## src/rtl/mem_arb_pkg.sv

```systemverilog
// Shared types and constants for the unified-memory arbiter.
// No logic here. Used by mem_arbiter and arb_pick.
package mem_arb_pkg;

  typedef enum logic [1:0] {
    IDLE   = 2'd0,
    ACCESS = 2'd1,
    RESP   = 2'd2
  } state_t;

  localparam logic REQ_FETCH = 1'b0;
  localparam logic REQ_DATA  = 1'b1;

  // Wide enough for the largest legal WAIT_CYCLES-1 (14).
  localparam int CNT_W = 4;

endpackage

```

## src/rtl/arb_pick.sv

```systemverilog
// Combinational winner select between fetch and data; MEM_ARB_RR_EN selects round-robin, else data-over-fetch.
// Zero latency; pure function of the current requests and last winner, no backpressure.
module arb_pick
  import mem_arb_pkg::*;
(
  input  logic if_req_i,
  input  logic d_req_i,
  input  logic last_winner_i,
  output logic pick_vld_o,
  output logic pick_id_o
);

  assign pick_vld_o = if_req_i | d_req_i;

`ifdef MEM_ARB_RR_EN
  always_comb begin
    pick_id_o = REQ_DATA;
    if (if_req_i && d_req_i) begin
      // On a tie, the requester that did not win last time goes first.
      pick_id_o = (last_winner_i == REQ_FETCH) ? REQ_DATA : REQ_FETCH;
    end else if (if_req_i) begin
      pick_id_o = REQ_FETCH;
    end
  end
`else
  logic unused_last;
  assign unused_last = last_winner_i;

  always_comb begin
    pick_id_o = REQ_DATA;
    if (if_req_i && !d_req_i) begin
      pick_id_o = REQ_FETCH;
    end
  end
`endif

endmodule

```

## src/rtl/mem_arbiter.sv

```systemverilog
// Shares one fixed-latency single-ported memory between fetch and data requesters (MEM_ARB_RR_EN: round-robin ties).
// Latency: gnt at N+1, rvalid at N+WAIT_CYCLES+1; requests are only sampled in IDLE, requesters hold until gnt.
module mem_arbiter #(
  parameter int ADDR_W      = 32,
  parameter int DATA_W      = 32,
  parameter int WAIT_CYCLES = 2
) (
  input  logic              clk,
  input  logic              reset,
  input  logic              if_req,
  input  logic [ADDR_W-1:0] if_addr,
  output logic              if_gnt,
  output logic              if_rvalid,
  output logic [DATA_W-1:0] if_rdata,
  input  logic              d_req,
  input  logic              d_we,
  input  logic [ADDR_W-1:0] d_addr,
  input  logic [DATA_W-1:0] d_wdata,
  output logic              d_gnt,
  output logic              d_rvalid,
  output logic [DATA_W-1:0] d_rdata,
  output logic              mem_en,
  output logic              mem_we,
  output logic [ADDR_W-1:0] mem_addr,
  output logic [DATA_W-1:0] mem_wdata,
  input  logic [DATA_W-1:0] mem_rdata,
  output logic              busy
);
  import mem_arb_pkg::*;

  localparam logic [CNT_W-1:0] CNT_LOAD = CNT_W'(WAIT_CYCLES - 1);

  state_t             state_q;
  logic [CNT_W-1:0]   cnt_q;
  logic               own_q;
  logic               last_q;
  logic [ADDR_W-1:0]  addr_q;
  logic [DATA_W-1:0]  wdata_q;
  logic               we_q;
  logic               mem_en_q;
  logic               busy_q;
  logic               if_gnt_q;
  logic               d_gnt_q;
  logic               if_rvalid_q;
  logic               d_rvalid_q;
  logic [DATA_W-1:0]  if_rdata_q;
  logic [DATA_W-1:0]  d_rdata_q;
  logic               pick_vld_d;
  logic               pick_id_d;

  arb_pick u_pick (
    .if_req_i      (if_req),
    .d_req_i       (d_req),
    .last_winner_i (last_q),
    .pick_vld_o    (pick_vld_d),
    .pick_id_o     (pick_id_d)
  );

  always_ff @(posedge clk) begin
    if (!reset) begin
      state_q     <= IDLE;
      cnt_q       <= '0;
      own_q       <= REQ_FETCH;
      last_q      <= REQ_FETCH;
      addr_q      <= '0;
      wdata_q     <= '0;
      we_q        <= 1'b0;
      mem_en_q    <= 1'b0;
      busy_q      <= 1'b0;
      if_gnt_q    <= 1'b0;
      d_gnt_q     <= 1'b0;
      if_rvalid_q <= 1'b0;
      d_rvalid_q  <= 1'b0;
      if_rdata_q  <= '0;
      d_rdata_q   <= '0;
    end else begin
      if_gnt_q    <= 1'b0;
      d_gnt_q     <= 1'b0;
      if_rvalid_q <= 1'b0;
      d_rvalid_q  <= 1'b0;
      case (state_q)
        IDLE: begin
          if (pick_vld_d) begin
            state_q  <= ACCESS;
            cnt_q    <= CNT_LOAD;
            own_q    <= pick_id_d;
            last_q   <= pick_id_d;
            mem_en_q <= 1'b1;
            busy_q   <= 1'b1;
            if (pick_id_d == REQ_DATA) begin
              addr_q  <= d_addr;
              wdata_q <= d_wdata;
              we_q    <= d_we;
              d_gnt_q <= 1'b1;
            end else begin
              addr_q   <= if_addr;
              wdata_q  <= '0;
              we_q     <= 1'b0;
              if_gnt_q <= 1'b1;
            end
          end
        end
        ACCESS: begin
          if (cnt_q == '0) begin
            state_q  <= RESP;
            mem_en_q <= 1'b0;
            we_q     <= 1'b0;
            // Stores complete with rvalid but must not disturb the held load data.
            if (!we_q) begin
              if (own_q == REQ_DATA) d_rdata_q  <= mem_rdata;
              else                   if_rdata_q <= mem_rdata;
            end
            if (own_q == REQ_DATA) d_rvalid_q  <= 1'b1;
            else                   if_rvalid_q <= 1'b1;
          end else begin
            cnt_q <= cnt_q - 1'b1;
          end
        end
        RESP: begin
          state_q <= IDLE;
          busy_q  <= 1'b0;
        end
        default: begin
          state_q <= IDLE;
          busy_q  <= 1'b0;
        end
      endcase
    end
  end

  assign if_gnt    = if_gnt_q;
  assign d_gnt     = d_gnt_q;
  assign if_rvalid = if_rvalid_q;
  assign d_rvalid  = d_rvalid_q;
  assign if_rdata  = if_rdata_q;
  assign d_rdata   = d_rdata_q;
  assign mem_en    = mem_en_q;
  assign mem_we    = we_q;
  assign mem_addr  = addr_q;
  assign mem_wdata = wdata_q;
  assign busy      = busy_q;

endmodule

```

## config.mk

```make
export PLATFORM = ihp-sg13g2
export DESIGN_NAME = mem_arbiter
export DESIGN_NICKNAME = d
export VERILOG_FILES = /design/src/rtl/mem_arb_pkg.sv /design/src/rtl/arb_pick.sv /design/src/rtl/mem_arbiter.sv
export SDC_FILE = /design/constraint.sdc
export NUM_CORES = 1
export LEC_CHECK = 0
export BUFFER_PORTS_ARGS = -buffer_cell sg13g2_buf_2
export CORE_ASPECT_RATIO = 1.1
export CORE_MARGIN = 18
export CORE_UTILIZATION = 49
export CTS_CLUSTER_SIZE = 7
export DETAILED_ROUTE_END_ITERATION = 10
export GPL_TIMING_DRIVEN = 0
export MAX_ROUTING_LAYER = Metal4
export PLACE_DENSITY = 0.79
export SLEW_MARGIN = 20
export SYNTH_ARGS = -nofsm -noshare
export SYNTH_HDL_FRONTEND = slang
export SYNTH_SLANG_ARGS = --single-unit
```

## constraint.sdc

```tcl
create_clock -name clk -period 1.53 [get_ports clk]
set_clock_uncertainty 0.05 [all_clocks]
set_input_delay 0.0765 -clock clk [delete_from_list [all_inputs] [get_ports clk]]
set_output_delay 0.0765 -clock clk [all_outputs]
set_load 0.02 [all_outputs]
```

* Yosys cells after proc, flatten, opt, wreduce, memory -nomap -nowiden
Index checks and enable logic that the tools add are counted.
** Storage, ports and cells
- Bits in registers :: 142
- Word-level logic and storage cells :: 56
- Output and inout port bits :: 135
- Memories kept :: 0
- Bits in latches :: 0
- Memory bits (writable) :: 0
- ROM bits :: 0
** Operators by class
- Mux-type cells :: 19
- Shifts and indexed selects :: 0
- Equal/unequal tests :: 4
- Reduce and logical (&&, ||, !) cells :: 14
- $lt $le $gt $ge :: 0
- Bitwise gates (word level) :: 4
- Multiply operators :: 0
- $add $sub $neg :: 1
- Divide/modulo/power cells :: 0
** Operators by type and width (count)
- $mux 32 :: 2
- $reduce_and 3->1 :: 4
- $mux 1 :: 8
- $mux 4 :: 2
- $pmux 4 s2 :: 1
- $reduce_and 4->1 :: 2
- $ne 2x2->1 const B :: 3
- $pmux 1 s2 :: 3
- $reduce_and 2->1 :: 3
- $logic_not 4->1 :: 1
- $mux 2 :: 2
- $pmux 2 s2 :: 1
- $sub 4x1->4 const B :: 1
- $not 1->1 :: 3
- $eq 2x1->1 const B :: 1
- $logic_not 2->1 :: 1
- $reduce_bool 2->1 :: 1
- $logic_and 1x1->1 :: 1
- $logic_not 1->1 :: 1
- $or 1x1->1 :: 1

* Longest topological paths before layout
Gate-level depths: netlist (run 1).
- Word-level depth :: 5
- Depth in mapped cells :: 7

* Cells and area by module
From an unflattened synthesis (run 1), not the netlist that was laid out.
** Second synthesis, totals
- Cells, all modules :: 640
- Area total of the unflattened synthesis :: 12425.0 µm²
** By module, submodules not included
- mem_arbiter :: instances 1, cells an instance 638, area an instance 12406.8 µm², sequential area each 6956.4 µm²
- arb_pick :: instances 1, cells an instance 2, area an instance 18.1 µm², sequential area each 0.0 µm²

* Worst setup path before layout (run 1)
Ideal clock, no wire load.
- Kind :: reg-to-reg
- From :: register cnt_q[0]
- To :: register if_rdata_q[10] (netlist: if_rdata[10])
- Arrival time :: 1.037 ns
- Cell stages (with the launch flop) :: 6
- Slack :: 0.321 ns
- Path buffers :: 2
- Cell sequence :: dfrbpq_1 > or2_2 > buf_8 > nor4_2 > buf_8 > mux2_1
** Between the ends
- Longest elaborated chain between the ends :: 2
** RTL lines
- start: declaration :: RTL line mem_arbiter.sv:34 : logic [CNT_W-1:0] cnt_q;
- start signal: assignment :: RTL line mem_arbiter.sv:116 : cnt_q <= cnt_q - 1'b1;
- $logic_not 4->1 :: RTL line mem_arbiter.sv:104 : if (cnt_q == '0) begin
- $reduce_and 4->1 (no line)
- end signal: assignment :: RTL line mem_arbiter.sv:111 : else if_rdata_q <= mem_rdata;
- end: declaration :: RTL line mem_arbiter.sv:46 : logic [DATA_W-1:0] if_rdata_q;
Every way passes these cells.
A chain may end at the register's enable or synchronous reset.

* Final worst setup path (run 1)
- From :: input reset
- To :: register addr_q[8] (netlist: mem_addr[8])
** RTL lines
- start: declaration :: RTL line mem_arbiter.sv:9 : input logic reset,
- end signal: assignment :: RTL line mem_arbiter.sv:91 : addr_q <= d_addr;
- end signal: assignment :: RTL line mem_arbiter.sv:96 : addr_q <= if_addr;
- end: declaration :: RTL line mem_arbiter.sv:37 : logic [ADDR_W-1:0] addr_q;
No word-level cell between the ends.

==> results of run 1 <==
-- registers in the layout, summed over array words and instances (netlist names) --
name and flops:
mem_we 1, state_q 2, if_gnt 1, d_gnt 1
own_q 1, mem_wdata 32, mem_addr 32, d_rvalid 1
d_rdata 32, if_rvalid 1, cnt_q 4, busy 1
if_rdata 32, mem_en 1
-- cell families (layout without fill, tap and decap cells) --
kind of cell | Yosys count | count (layout)
other cells | 1 | 142
compound gates | 80 | 80
simple gates | 256 | 256
flops | 142 | 142
mux | 64 | 64
buf+inv | 133 | 647
-- path summary, 6_finish.rpt --
check	from	to	slack, ps
max	reset	mem_addr[8]$_SDFFE_PN0P_	-30
min	d_req	mem_wdata[31]$_SDFFE_PN0P_	90
max reg2reg	state_q[0]$_SDFFE_PN0P_	mem_addr[1]$_SDFFE_PN0P_	0
min reg2reg	mem_wdata[11]$_SDFFE_PN0P_	mem_wdata[11]$_SDFFE_PN0P_	250
-- power by group through the flow --
stage | logic [W] | clock network (W) | registers [W]
detailed placement | 0.00120 | 0 | 0.00549
floorplan | 0.000555 | 0 | 0.00561
global route | 0.00163 | 0.00473 | 0.00548
CTS | 0.00144 | 0.00451 | 0.00545
global placement | 0.00113 | 0 | 0.00548
finish | 0.00153 | 0.00454 | 0.00546
-- cells in the final DEF (no fill, tap or decap), types with 2 or more instances in the layout --
master,count
and3_1,34
mux2_1,62
nand2_1,35
o21ai_1,41
nand3b_1,33
nor2_1,3
or4_1,2
dlygate4sd3_1,130
nor3_1,5
nand4_1,32
buf_2,282
a21oi_1,5
buf_1,97
a221oi_1,34
buf_8,38
buf_4,2
or2_1,4
and2_1,98
inv_1,82
buf_16,16
nand3_1,3
nand2b_1,3
mux2_2,2
dfrbpq_1,142
tiehi,142
-- worst max-delay path, stage by stage --
cell and delay [ps]:
dlygate4sd3_1 370, buf_1 100, inv_1 70, buf_1 110, buf_2 160, buf_1 150, buf_1 210, a221oi_1 90
dlygate4sd3_1 410
-- cell type report --
| cell class | instances | area, sq um |
|---|---|---|
| buffer | 65 | 568 |
| clock buffer | 49 | 1500 |
| clock inverter | 14 | 76.2 |
| fill | 859 | 5180 |
| inverter | 68 | 370 |
| multi-input combinational | 400 | 4660 |
| sequential | 142 | 6960 |
| tie | 142 | 1030 |
| timing repair buffer | 451 | 4960 |
-- stage by stage --
| stage | instances | utilization | hold WS, ps | setup WS, ps | area, sq um |
|---|---|---|---|---|---|
| after floorplan | 817 | - | 127 | 321 | 13600 |
| after global placement | 1081 | 0.631 | 192 | 165 | 16000 |
| after detailed placement | 1136 | 0.647 | 195 | -128 | 16400 |
| after CTS | 1331 | 0.795 | 29.7 | 3.39 | 20100 |
| after global routing | 1331 | 0.795 | 80.4 | -47.3 | 20100 |
| final | 1331 | 0.795 | 88.6 | -30.2 | 20100 |
-- routing by layer --
layer / part of all wire / routed length [um] / track usage
Metal5: 0 / 0 / -
Metal2: 0.53 / 21700 / 0.370
Metal3: 0.38 / 15700 / 0.184
Metal4: 0.086 / 3520 / 0.0209
-- Yosys cell counts, types with 2 or more instances --
master and number:
mux2_2 2, and2_1 98, or4_1 2, o21ai_1 41
nor2_1 3, a221oi_1 34, inv_1 68, a21oi_1 5
nand2b_1 3, nand2_1 35, mux2_1 62, nor3_1 5
nand4_1 32, and3_1 34, buf_8 4, dfrbpq_1 142
nand3b_1 33, or2_1 4, buf_2 12, buf_1 48
nand3_1 3
-- timing repair --
action	4_1_cts	5_1_grt
gates cloned	0	0
endpoints found under the hold margin	130	0
hold buffers	130	0
pin swaps	1	0
setup endpoints to repair	24	24
setup buffers	2	0
resized for setup	0	8
==> flow_summary_export.csv, run 1 <==
group,metric,value,unit
run_status,status,"complete, but fails checks",
run_status,failed_checks,"fanout limit, setup timing",
worst_setup_path,start_kind,"input pin",
final_layout,drive_above_1_share,0.258,
die,dieHeight,204,um
synthesis,ys_seq_elements,142,
final_layout,antenna_cells,0,
power,intPower,0.00923,W
worst_setup_path,crit_fanout,8,
timing,final_hold_viol_count,0,
grt,grt_pass1_wl,59.6,mm
synthesis,yosys_warnings,1,
timing,drv_fanout,1,
clock_tree,cts_sinks,142,
clock_tree,clk_pin_slew,30,ps
power,p_total,0.0115,W
power,power_frac_seq,0.474,
worst_setup_path,required,1730,ps
hold_path,whs_path_depth,4,
route,routed_wl,40.9,mm
synthesis,synthMuxAreaShare,0.0927,
power,power_frac_comb,0.133,
route,ant_nets,0,
timing,period_minus_slack,1560,ps
timing,maxSlewViolCount,0,
power,ir_drop,8.00,mV
synthesis,synth_top_area_share,0.554,
route,vias,7659,
grt,globalRouteOverflowTotal,0,
clock_tree,cts_buffers,49,
synthesis,synthFlopType,"dfrbpq_1",
timing,clock.fmax,0.641,GHz
route,wl_per_cell,30.7,um
power,power_density,573,nW/um^2
timing,fin_tns_setup,-33.6,ps
route,drc,0,
grt,grt_pass1_vias,7718,
die,die-area,38500,sq um
timing,setup_viol,3,
power,p_leak,538,nW
die,rows,44,
timing,finalWorstSetupSlack,-30.2,ps
hold_path,hold_path_class,"in -> reg",
grt,grt_max_degree,17,
placed_design,routabilityCongestion,0.720,
route,initialDrtViolationCount,574,
synthesis,synth_cell_type_count,27,
clock_tree,root_buffer,"buf_8",
timing,timing.final.crit_share,1.02,
route,viasPerCell,5.75,
synthesis,synth_compound_area_frac,0.0725,
die,core_area,25300,sq um
clock_tree,cts_buffer_depth,3,
worst_setup_path,cp_data_arrival_time,1760,ps
timing,max-slew-margin-rel,0.855,
placed_design,dp_hpwl,26.0,mm
synthesis,netlist_instances,676,
clock_tree,htree_num_levels,5,
final_layout,synthToLayoutAreaGrowth,60.3,%
clock_tree,clk_latency,370,ps
die,fp.dieW,189,um
worst_setup_path,critPathKind,"in -> reg",
final_layout,fin_nets,1452,
synthesis,yosys.area.top_type,"dfrbpq_1",
clock_tree,cts_tree,"done",
synthesis,syn_area,12600,sq um
worst_setup_path,r2r_cells,7,
synthesis,synth-simple-area-share,0.206,
synthesis,synth.area.top_cells,"dfrbpq_1 55%, mux2_1 9.0%, and2_1 7.1%",
synthesis,yosysSeqAreaShare,0.554,
route,dr.pass1.iters,5,
power,switching_share,0.200,
synthesis,synth-xor-area-share,0,
synthesis,syn_area_per_cell,18.6,sq um
power,switchingPower,0.00230,W
synthesis,synth_comb_area_leader,"simple AND/OR/NAND/NOR gates",
placed_design,port_buffers,264,
flow_run,max-cap-violations,0,
timing,tightest_slew,365,ps
die,io_pins,268,
die,taps,0,
power,p_clk_frac,0.394,
grt,grt_util_all_layers,0.191,
worst_setup_path,endpoint_kind,"flop",
grt,grt_antenna_before_repair,0,
die,start_util,0.496,
Note: power is estimated with default switching activity, not from simulation.
==> inputs of run 2 (changes only) <==
--- a/config.mk
+++ b/config.mk
@@ -6,14 +6,14 @@
 export NUM_CORES = 1
 export LEC_CHECK = 0
 export BUFFER_PORTS_ARGS = -buffer_cell sg13g2_buf_2
+export CAP_MARGIN = 10
 export CORE_ASPECT_RATIO = 1.1
 export CORE_MARGIN = 18
 export CORE_UTILIZATION = 49
 export CTS_CLUSTER_SIZE = 7
 export DETAILED_ROUTE_END_ITERATION = 10
 export GPL_TIMING_DRIVEN = 0
-export MAX_ROUTING_LAYER = Metal4
-export PLACE_DENSITY = 0.79
+export PLACE_DENSITY = 0.83
 export SLEW_MARGIN = 20
 export SYNTH_ARGS = -nofsm -noshare
 export SYNTH_HDL_FRONTEND = slang
==> run 2 against run 1 <==
- the run ends with fanout limit unresolved
- worst hold slack improved by 16 ps
- design area is essentially flat
- combinational power about the same
- maximum frequency is 3.8% higher
- clock-buffer cell count is the same
- flip-flop and latch count unchanged
- utilization is essentially flat
- non-clock buffer count unchanged
- via count is 0.81% lower
- worst setup slack improved by 57 ps
- largest power group unchanged
- die area stayed put
==> flow_summary_export.csv, run 2 (synthesis gave the netlist of run 1 again) <==
group,metric,value,unit
clock_tree,cts_sinks,142,
worst_setup_path,path_buf_inv,4,
route,ant_nets,0,
worst_setup_path,rr_startpoint,"state_q[1]$_SDFFE_PN0P_",
power,p_total,0.0115,W
placed_design,routabilityCongestion,0.597,
timing,drv_fanout,1,
worst_setup_path,r2r_cells,7,
route,wl_per_cell,31.0,um
grt,grt_antenna_before_repair,0,
die,io_pins,268,
timing,period_minus_slack,1500,ps
clock_tree,root_buffer,"buf_8",
final_layout,register_area,6960,sq um
power,p_leak,534,nW
worst_setup_path,critPathKind,"reg -> reg",
timing,fin_tns_setup,0,ps
timing,setup_viol,0,
worst_setup_path,rrSetupSlack,30,ps
hold_path,whs_path_depth,4,
timing,finalWorstSetupSlack,26.7,ps
die,dieHeight,204,um
power,ir_drop,8.54,mV
worst_setup_path,slowest_delay,420,ps
grt,grt_util_all_layers,0.142,
placed_design,dp_hpwl,25.8,mm
route,initialDrtViolationCount,573,
worst_setup_path,crit_fanout,8,
run_status,failed_checks,"fanout limit",
worst_setup_path,timing.rr.end,"mem_addr[7]$_SDFFE_PN0P_",
timing,timing.final.crit_share,0.983,
die,die-area,38500,sq um
grt,grt_pass1_wl,60.9,mm
placed_design,port_buffers,264,
final_layout,antenna_cells,0,
final_layout,fin_nets,1452,
die,rows,44,
final_layout,drive_above_1_share,0.261,
hold_path,min-delay-start,"d_req",
grt,grt_pass1_vias,7610,
final_layout,multi_input_area,4660,sq um
route,drc,0,
timing,maxSlewViolCount,0,
run_status,status,"complete, but fails checks",
clock_tree,htree_num_levels,5,
flow_run,max-cap-violations,0,
worst_setup_path,critical_path.top_delay_family,"buffers and inverters",
grt,globalRouteOverflowTotal,0,
worst_setup_path,path_cells,"nor2_2 > buf_2 > nand2_1 > buf_2 > buf_2 > a221oi_1 > dlygate4sd3_1",
placed_design,dp_slack,-95.8,ps
power,power_density,572,nW/um^2
clock_tree,clk_pin_slew,30,ps
route,vias,7597,
die,core_area,25300,sq um
clock_tree,cts_buffers,49,
die,fp.dieW,189,um
final_layout,synthToLayoutAreaGrowth,60.3,%
timing,timing.hold.ws,105,ps
route,routed_wl,41.3,mm
timing,grt_setup_unrepaired,"no",
worst_setup_path,endpoint_kind,"flop",
placed_design,dp_cells,1136,
timing,tightest_slew,407,ps
timing,final_hold_viol_count,0,
worst_setup_path,cpMostUsedCell,"buf_2",
hold_path,min_to,"mem_wdata[31]$_SDFFE_PN0P_",
route,viasPerCell,5.71,
timing,max-slew-margin-rel,0.838,
timing,clock.fmax,0.665,GHz
worst_setup_path,cp_data_arrival_time,1700,ps
grt,grt_max_degree,17,
hold_path,hold_path_class,"in -> reg",
final_layout,fin_cells,1331,
worst_setup_path,slowest_stage,"dlygate4sd3_1",
route,dr.pass1.iters,5,
final_layout,fillCellCount,873,
final_layout,final_cell_mix,"285 x buf_2, 142 x tiehi, 140 x dfrbpq_1, 130 x dlygate4sd3_1, 98 x and2_1",
die,taps,0,
die,start_util,0.496,
clock_tree,cts_buffer_depth,3,
final_layout,final_common_cell,"buf_2",
clock_tree,cts_tree,"done",
worst_setup_path,required,1730,ps
worst_setup_path,start_kind,"flop",
clock_tree,clk_latency,360,ps
==> run 2: what timing repair did <==
item / CTS / global route
endpoints found under the setup margin: 24 / 26
pin swaps: 1 / 0
endpoints found under the hold margin: 130 / 0
setup buffers: 1 / 1
gates resized for setup: 0 / 12
hold buffers: 130 / 0
==> run 2: tightest hold or removal path, delay by kind of cell <==
kind | cells | cell delay [ps]
AO/OA/AOI/OAI | 1 | 60
AND/OR/NAND/NOR | 1 | 60
buffers and inverters | 2 | 280
==> run 2: final cells by class <==
class / instances / area share
Sequential cell: 142 / 0.346
Timing Repair Buffer: 451 / 0.246
Multi-Input combinational cell: 400 / 0.232
Clock buffer: 49 / 0.0747
Tie cell: 142 / 0.0512
Buffer: 65 / 0.0282
Inverter: 68 / 0.0184
Clock inverter: 14 / 0.00378
==> run 2: power breakdown <==
group	switching, W	internal [W]
registers	0.0000974	0.00536
logic	0.000793	0.000746
clock network	0.00140	0.00313
==> run 2: worst max path at each step <==
| stage | startpoint | to | slack, ps | cells after the start |
|---|---|---|---|---|
| 6_report | state_q[1]$_SDFFE_PN0P_ | mem_addr[7]$_SDFFE_PN0P_ | 30 | 7 |
| 5_1_grt | state_q[1]$_SDFFE_PN0P_ | mem_addr[7]$_SDFFE_PN0P_ | 7 | 7 |
| 4_1_cts | state_q[1]$_SDFFE_PN0P_ | mem_addr[1]$_SDFFE_PN0P_ | 1 | 7 |
| 3_5_place_dp | cnt_q[0]$_SDFFE_PN0P_ | if_rdata[5]$_SDFFE_PN0P_ | -100 | 6 |
| 3_3_place_gp | cnt_q[0]$_SDFFE_PN0P_ | if_rdata[10]$_SDFFE_PN0P_ | 180 | 5 |
| 2_1_floorplan | cnt_q[0]$_SDFFE_PN0P_ | if_rdata[10]$_SDFFE_PN0P_ | 320 | 5 |
==> run 2: layer usage <==
| metal | routed length, um | track usage |
|---|---|---|
| Metal2 | 21600 | 0.396 |
| Metal3 | 15500 | 0.183 |
| Metal4 | 4080 | 0.0199 |
| Metal5 | 26 | 0 |
==> run 2: through the flow <==
step | instance area, sq um | utilization
2_1_floorplan | 13600 | -
3_3_place_gp | 16000 | 0.631
3_5_place_dp | 16400 | 0.647
4_1_cts | 20100 | 0.794
5_1_grt | 20100 | 0.796
6_report | 20100 | 0.796
==> inputs of run 3 (changes only) <==
--- a/config.mk
+++ b/config.mk
@@ -12,7 +12,6 @@
 export CORE_UTILIZATION = 49
 export CTS_CLUSTER_SIZE = 7
 export DETAILED_ROUTE_END_ITERATION = 10
-export GPL_TIMING_DRIVEN = 0
 export PLACE_DENSITY = 0.83
 export SLEW_MARGIN = 20
 export SYNTH_ARGS = -nofsm -noshare
==> run 3 against run 2 <==
- the flow still finishes with violations (fanout limit)
- sequential share of layout area grew 0.43 points
- critical path depth is 1 lower
- register-to-register slack improved by 60 ps
- flip-flop and latch count did not move
- power fell by 0.82%
- worst setup slack gained 59 ps
- wire length down 9.4%
- maximum frequency is 4.1% higher
- first-iteration DRC count is 7.9% lower
- non-clock buffer count down 25
- die area did not move
==> flow_summary_export.csv, run 3 (synthesis gave the netlist of run 1 again) <==
group,metric,value,unit
worst_setup_path,crit_fanout,8,
worst_setup_path,r2r_cells,6,
route,ant_nets,0,
power,ir_drop,5.66,mV
timing,setup_viol,0,
clock_tree,cts_tree,"done",
timing,final_hold_viol_count,0,
route,dr.pass1.iters,5,
die,core_area,25300,sq um
worst_setup_path,start_kind,"flop",
timing,timing.final.crit_share,0.944,
route,wl_metal2,20.1,mm
worst_setup_path,path_cells,"nor2_2 > buf_4 > buf_1 > and3_1 > a221oi_1 > dlygate4sd3_1",
worst_setup_path,endpoint_kind,"flop",
clock_tree,root_buffer,"buf_8",
final_layout,fin_cells,1306,
timing,fin_tns_setup,0,ps
die,die-area,38500,sq um
placed_design,routabilityCongestion,0.600,
placed_design,port_buffers,267,
worst_setup_path,critPathKind,"reg -> reg",
grt,globalRouteOverflowTotal,0,
route,drc,0,
grt,grt_util_all_layers,0.128,
timing,drv_fanout,1,
final_layout,synthToLayoutAreaGrowth,58.2,%
hold_path,whs_path_depth,4,
route,wl_per_cell,28.6,um
route,initialDrtViolationCount,528,
placed_design,dp_cells,1113,
die,dieHeight,204,um
clock_tree,htree_num_levels,5,
die,rows,44,
clock_tree,cts_sinks,142,
die,fp.dieW,189,um
timing,clock.fmax,0.692,GHz
hold_path,hold_path_class,"in -> reg",
grt,grt_pass1_wl,55.5,mm
final_layout,final_common_cell,"buf_2",
timing,tightest_slew,395,ps
timing,maxSlewViolCount,0,
worst_setup_path,slowest_delay,410,ps
run_status,failed_checks,"fanout limit",
route,viasPerCell,5.55,
final_layout,final_cell_mix,"279 x buf_2, 142 x dfrbpq_1, 142 x tiehi, 130 x dlygate4sd3_1, 98 x and2_1",
grt,grt_pass1_vias,7333,
power,p_leak,538,nW
final_layout,register_area,6960,sq um
flow_run,max-cap-violations,0,
die,taps,0,
placed_design,dp_slack,153,ps
worst_setup_path,slowest_stage,"dlygate4sd3_1",
clock_tree,cts_buffers,49,
timing,finalWorstSetupSlack,85.5,ps
final_layout,drive_above_1_share,0.259,
grt,grt_max_degree,17,
final_layout,fillCellCount,933,
worst_setup_path,cp_data_arrival_time,1640,ps
timing,period_minus_slack,1440,ps
grt,grt_antenna_before_repair,0,
route,routed_wl,37.4,mm
clock_tree,cts_buffer_depth,3,
final_layout,antenna_cells,0,
die,io_pins,268,
final_layout,multi_input_area,4670,sq um
timing,grt_setup_unrepaired,"no",
die,start_util,0.496,
route,wl_metal4,3.07,mm
timing,max-slew-margin-rel,0.843,
route,vias,7247,
clock_tree,clk_latency,370,ps
route,wl_metal3,14.2,mm
worst_setup_path,required,1730,ps
run_status,status,"complete, but fails checks",
power,power_density,575,nW/um^2
placed_design,dp_hpwl,24.4,mm
final_layout,fin_nets,1427,
clock_tree,clk_pin_slew,30,ps
==> run 3: power by group <==
group	internal [W]	total, W	switching, W
registers	0.00536	0.00546	0.0000995
clock network	0.00312	0.00449	0.00137
logic	0.000734	0.00147	0.000736
==> run 3: cell type report <==
class / instances / share of cell area
multi-input cells: 400 / 0.235
repair buffers: 491 / 0.265
clock inverters: 14 / 0.00383
inverters: 68 / 0.0186
flip-flops and latches: 142 / 0.350
tie cells: 142 / 0.0518
clock buffers: 49 / 0.0757
==> run 3: worst paths after layout <==
path / from / endpoint / slack, ps
max: state_q[1]$_SDFFE_PN0P_ / mem_addr[25]$_SDFFE_PN0P_ / 90
min reg2reg: mem_wdata[2]$_SDFFE_PN0P_ / mem_wdata[2]$_SDFFE_PN0P_ / 250
min: if_addr[24] / mem_addr[24]$_SDFFE_PN0P_ / 10
max reg2reg: state_q[1]$_SDFFE_PN0P_ / mem_addr[25]$_SDFFE_PN0P_ / 90
==> run 3: routing by layer <==
metal | global-route usage | part of all wire
Metal3 | 0.168 | 0.38
Metal4 | 0.0210 | 0.082
Metal5 | 0 | 0.000053
Metal2 | 0.349 | 0.54
==> run 3: repair_timing <==
action / 4_1_cts / 5_1_grt
hold buffers: 130 / 1
endpoints found under the setup margin: 0 / 14
resized for setup: 0 / 5
hold endpoints to repair: 131 / 1
setup buffers: 0 / 0
==> run 3: worst max-delay path, delay by kind of cell, from the launching register on <==
kind | cells | cell delay, ps
buffers and inverters | 3 | 690
and+or+nand+nor | 2 | 270
DFF | 1 | 210
AOI/OAI and AO/OA | 1 | 90
==> run 3: per-stage QoR <==
stage	power [W]	hold WS (ps)	util	area, sq um
global route	0.0117	10.1	0.785	19900
CTS	0.0114	0.475	0.785	19900
finish	0.0114	10.8	0.785	19900
detailed placement	0.00664	197	0.638	16200
global placement	0.00661	192	0.638	16200
floorplan	0.00616	127	-	13600
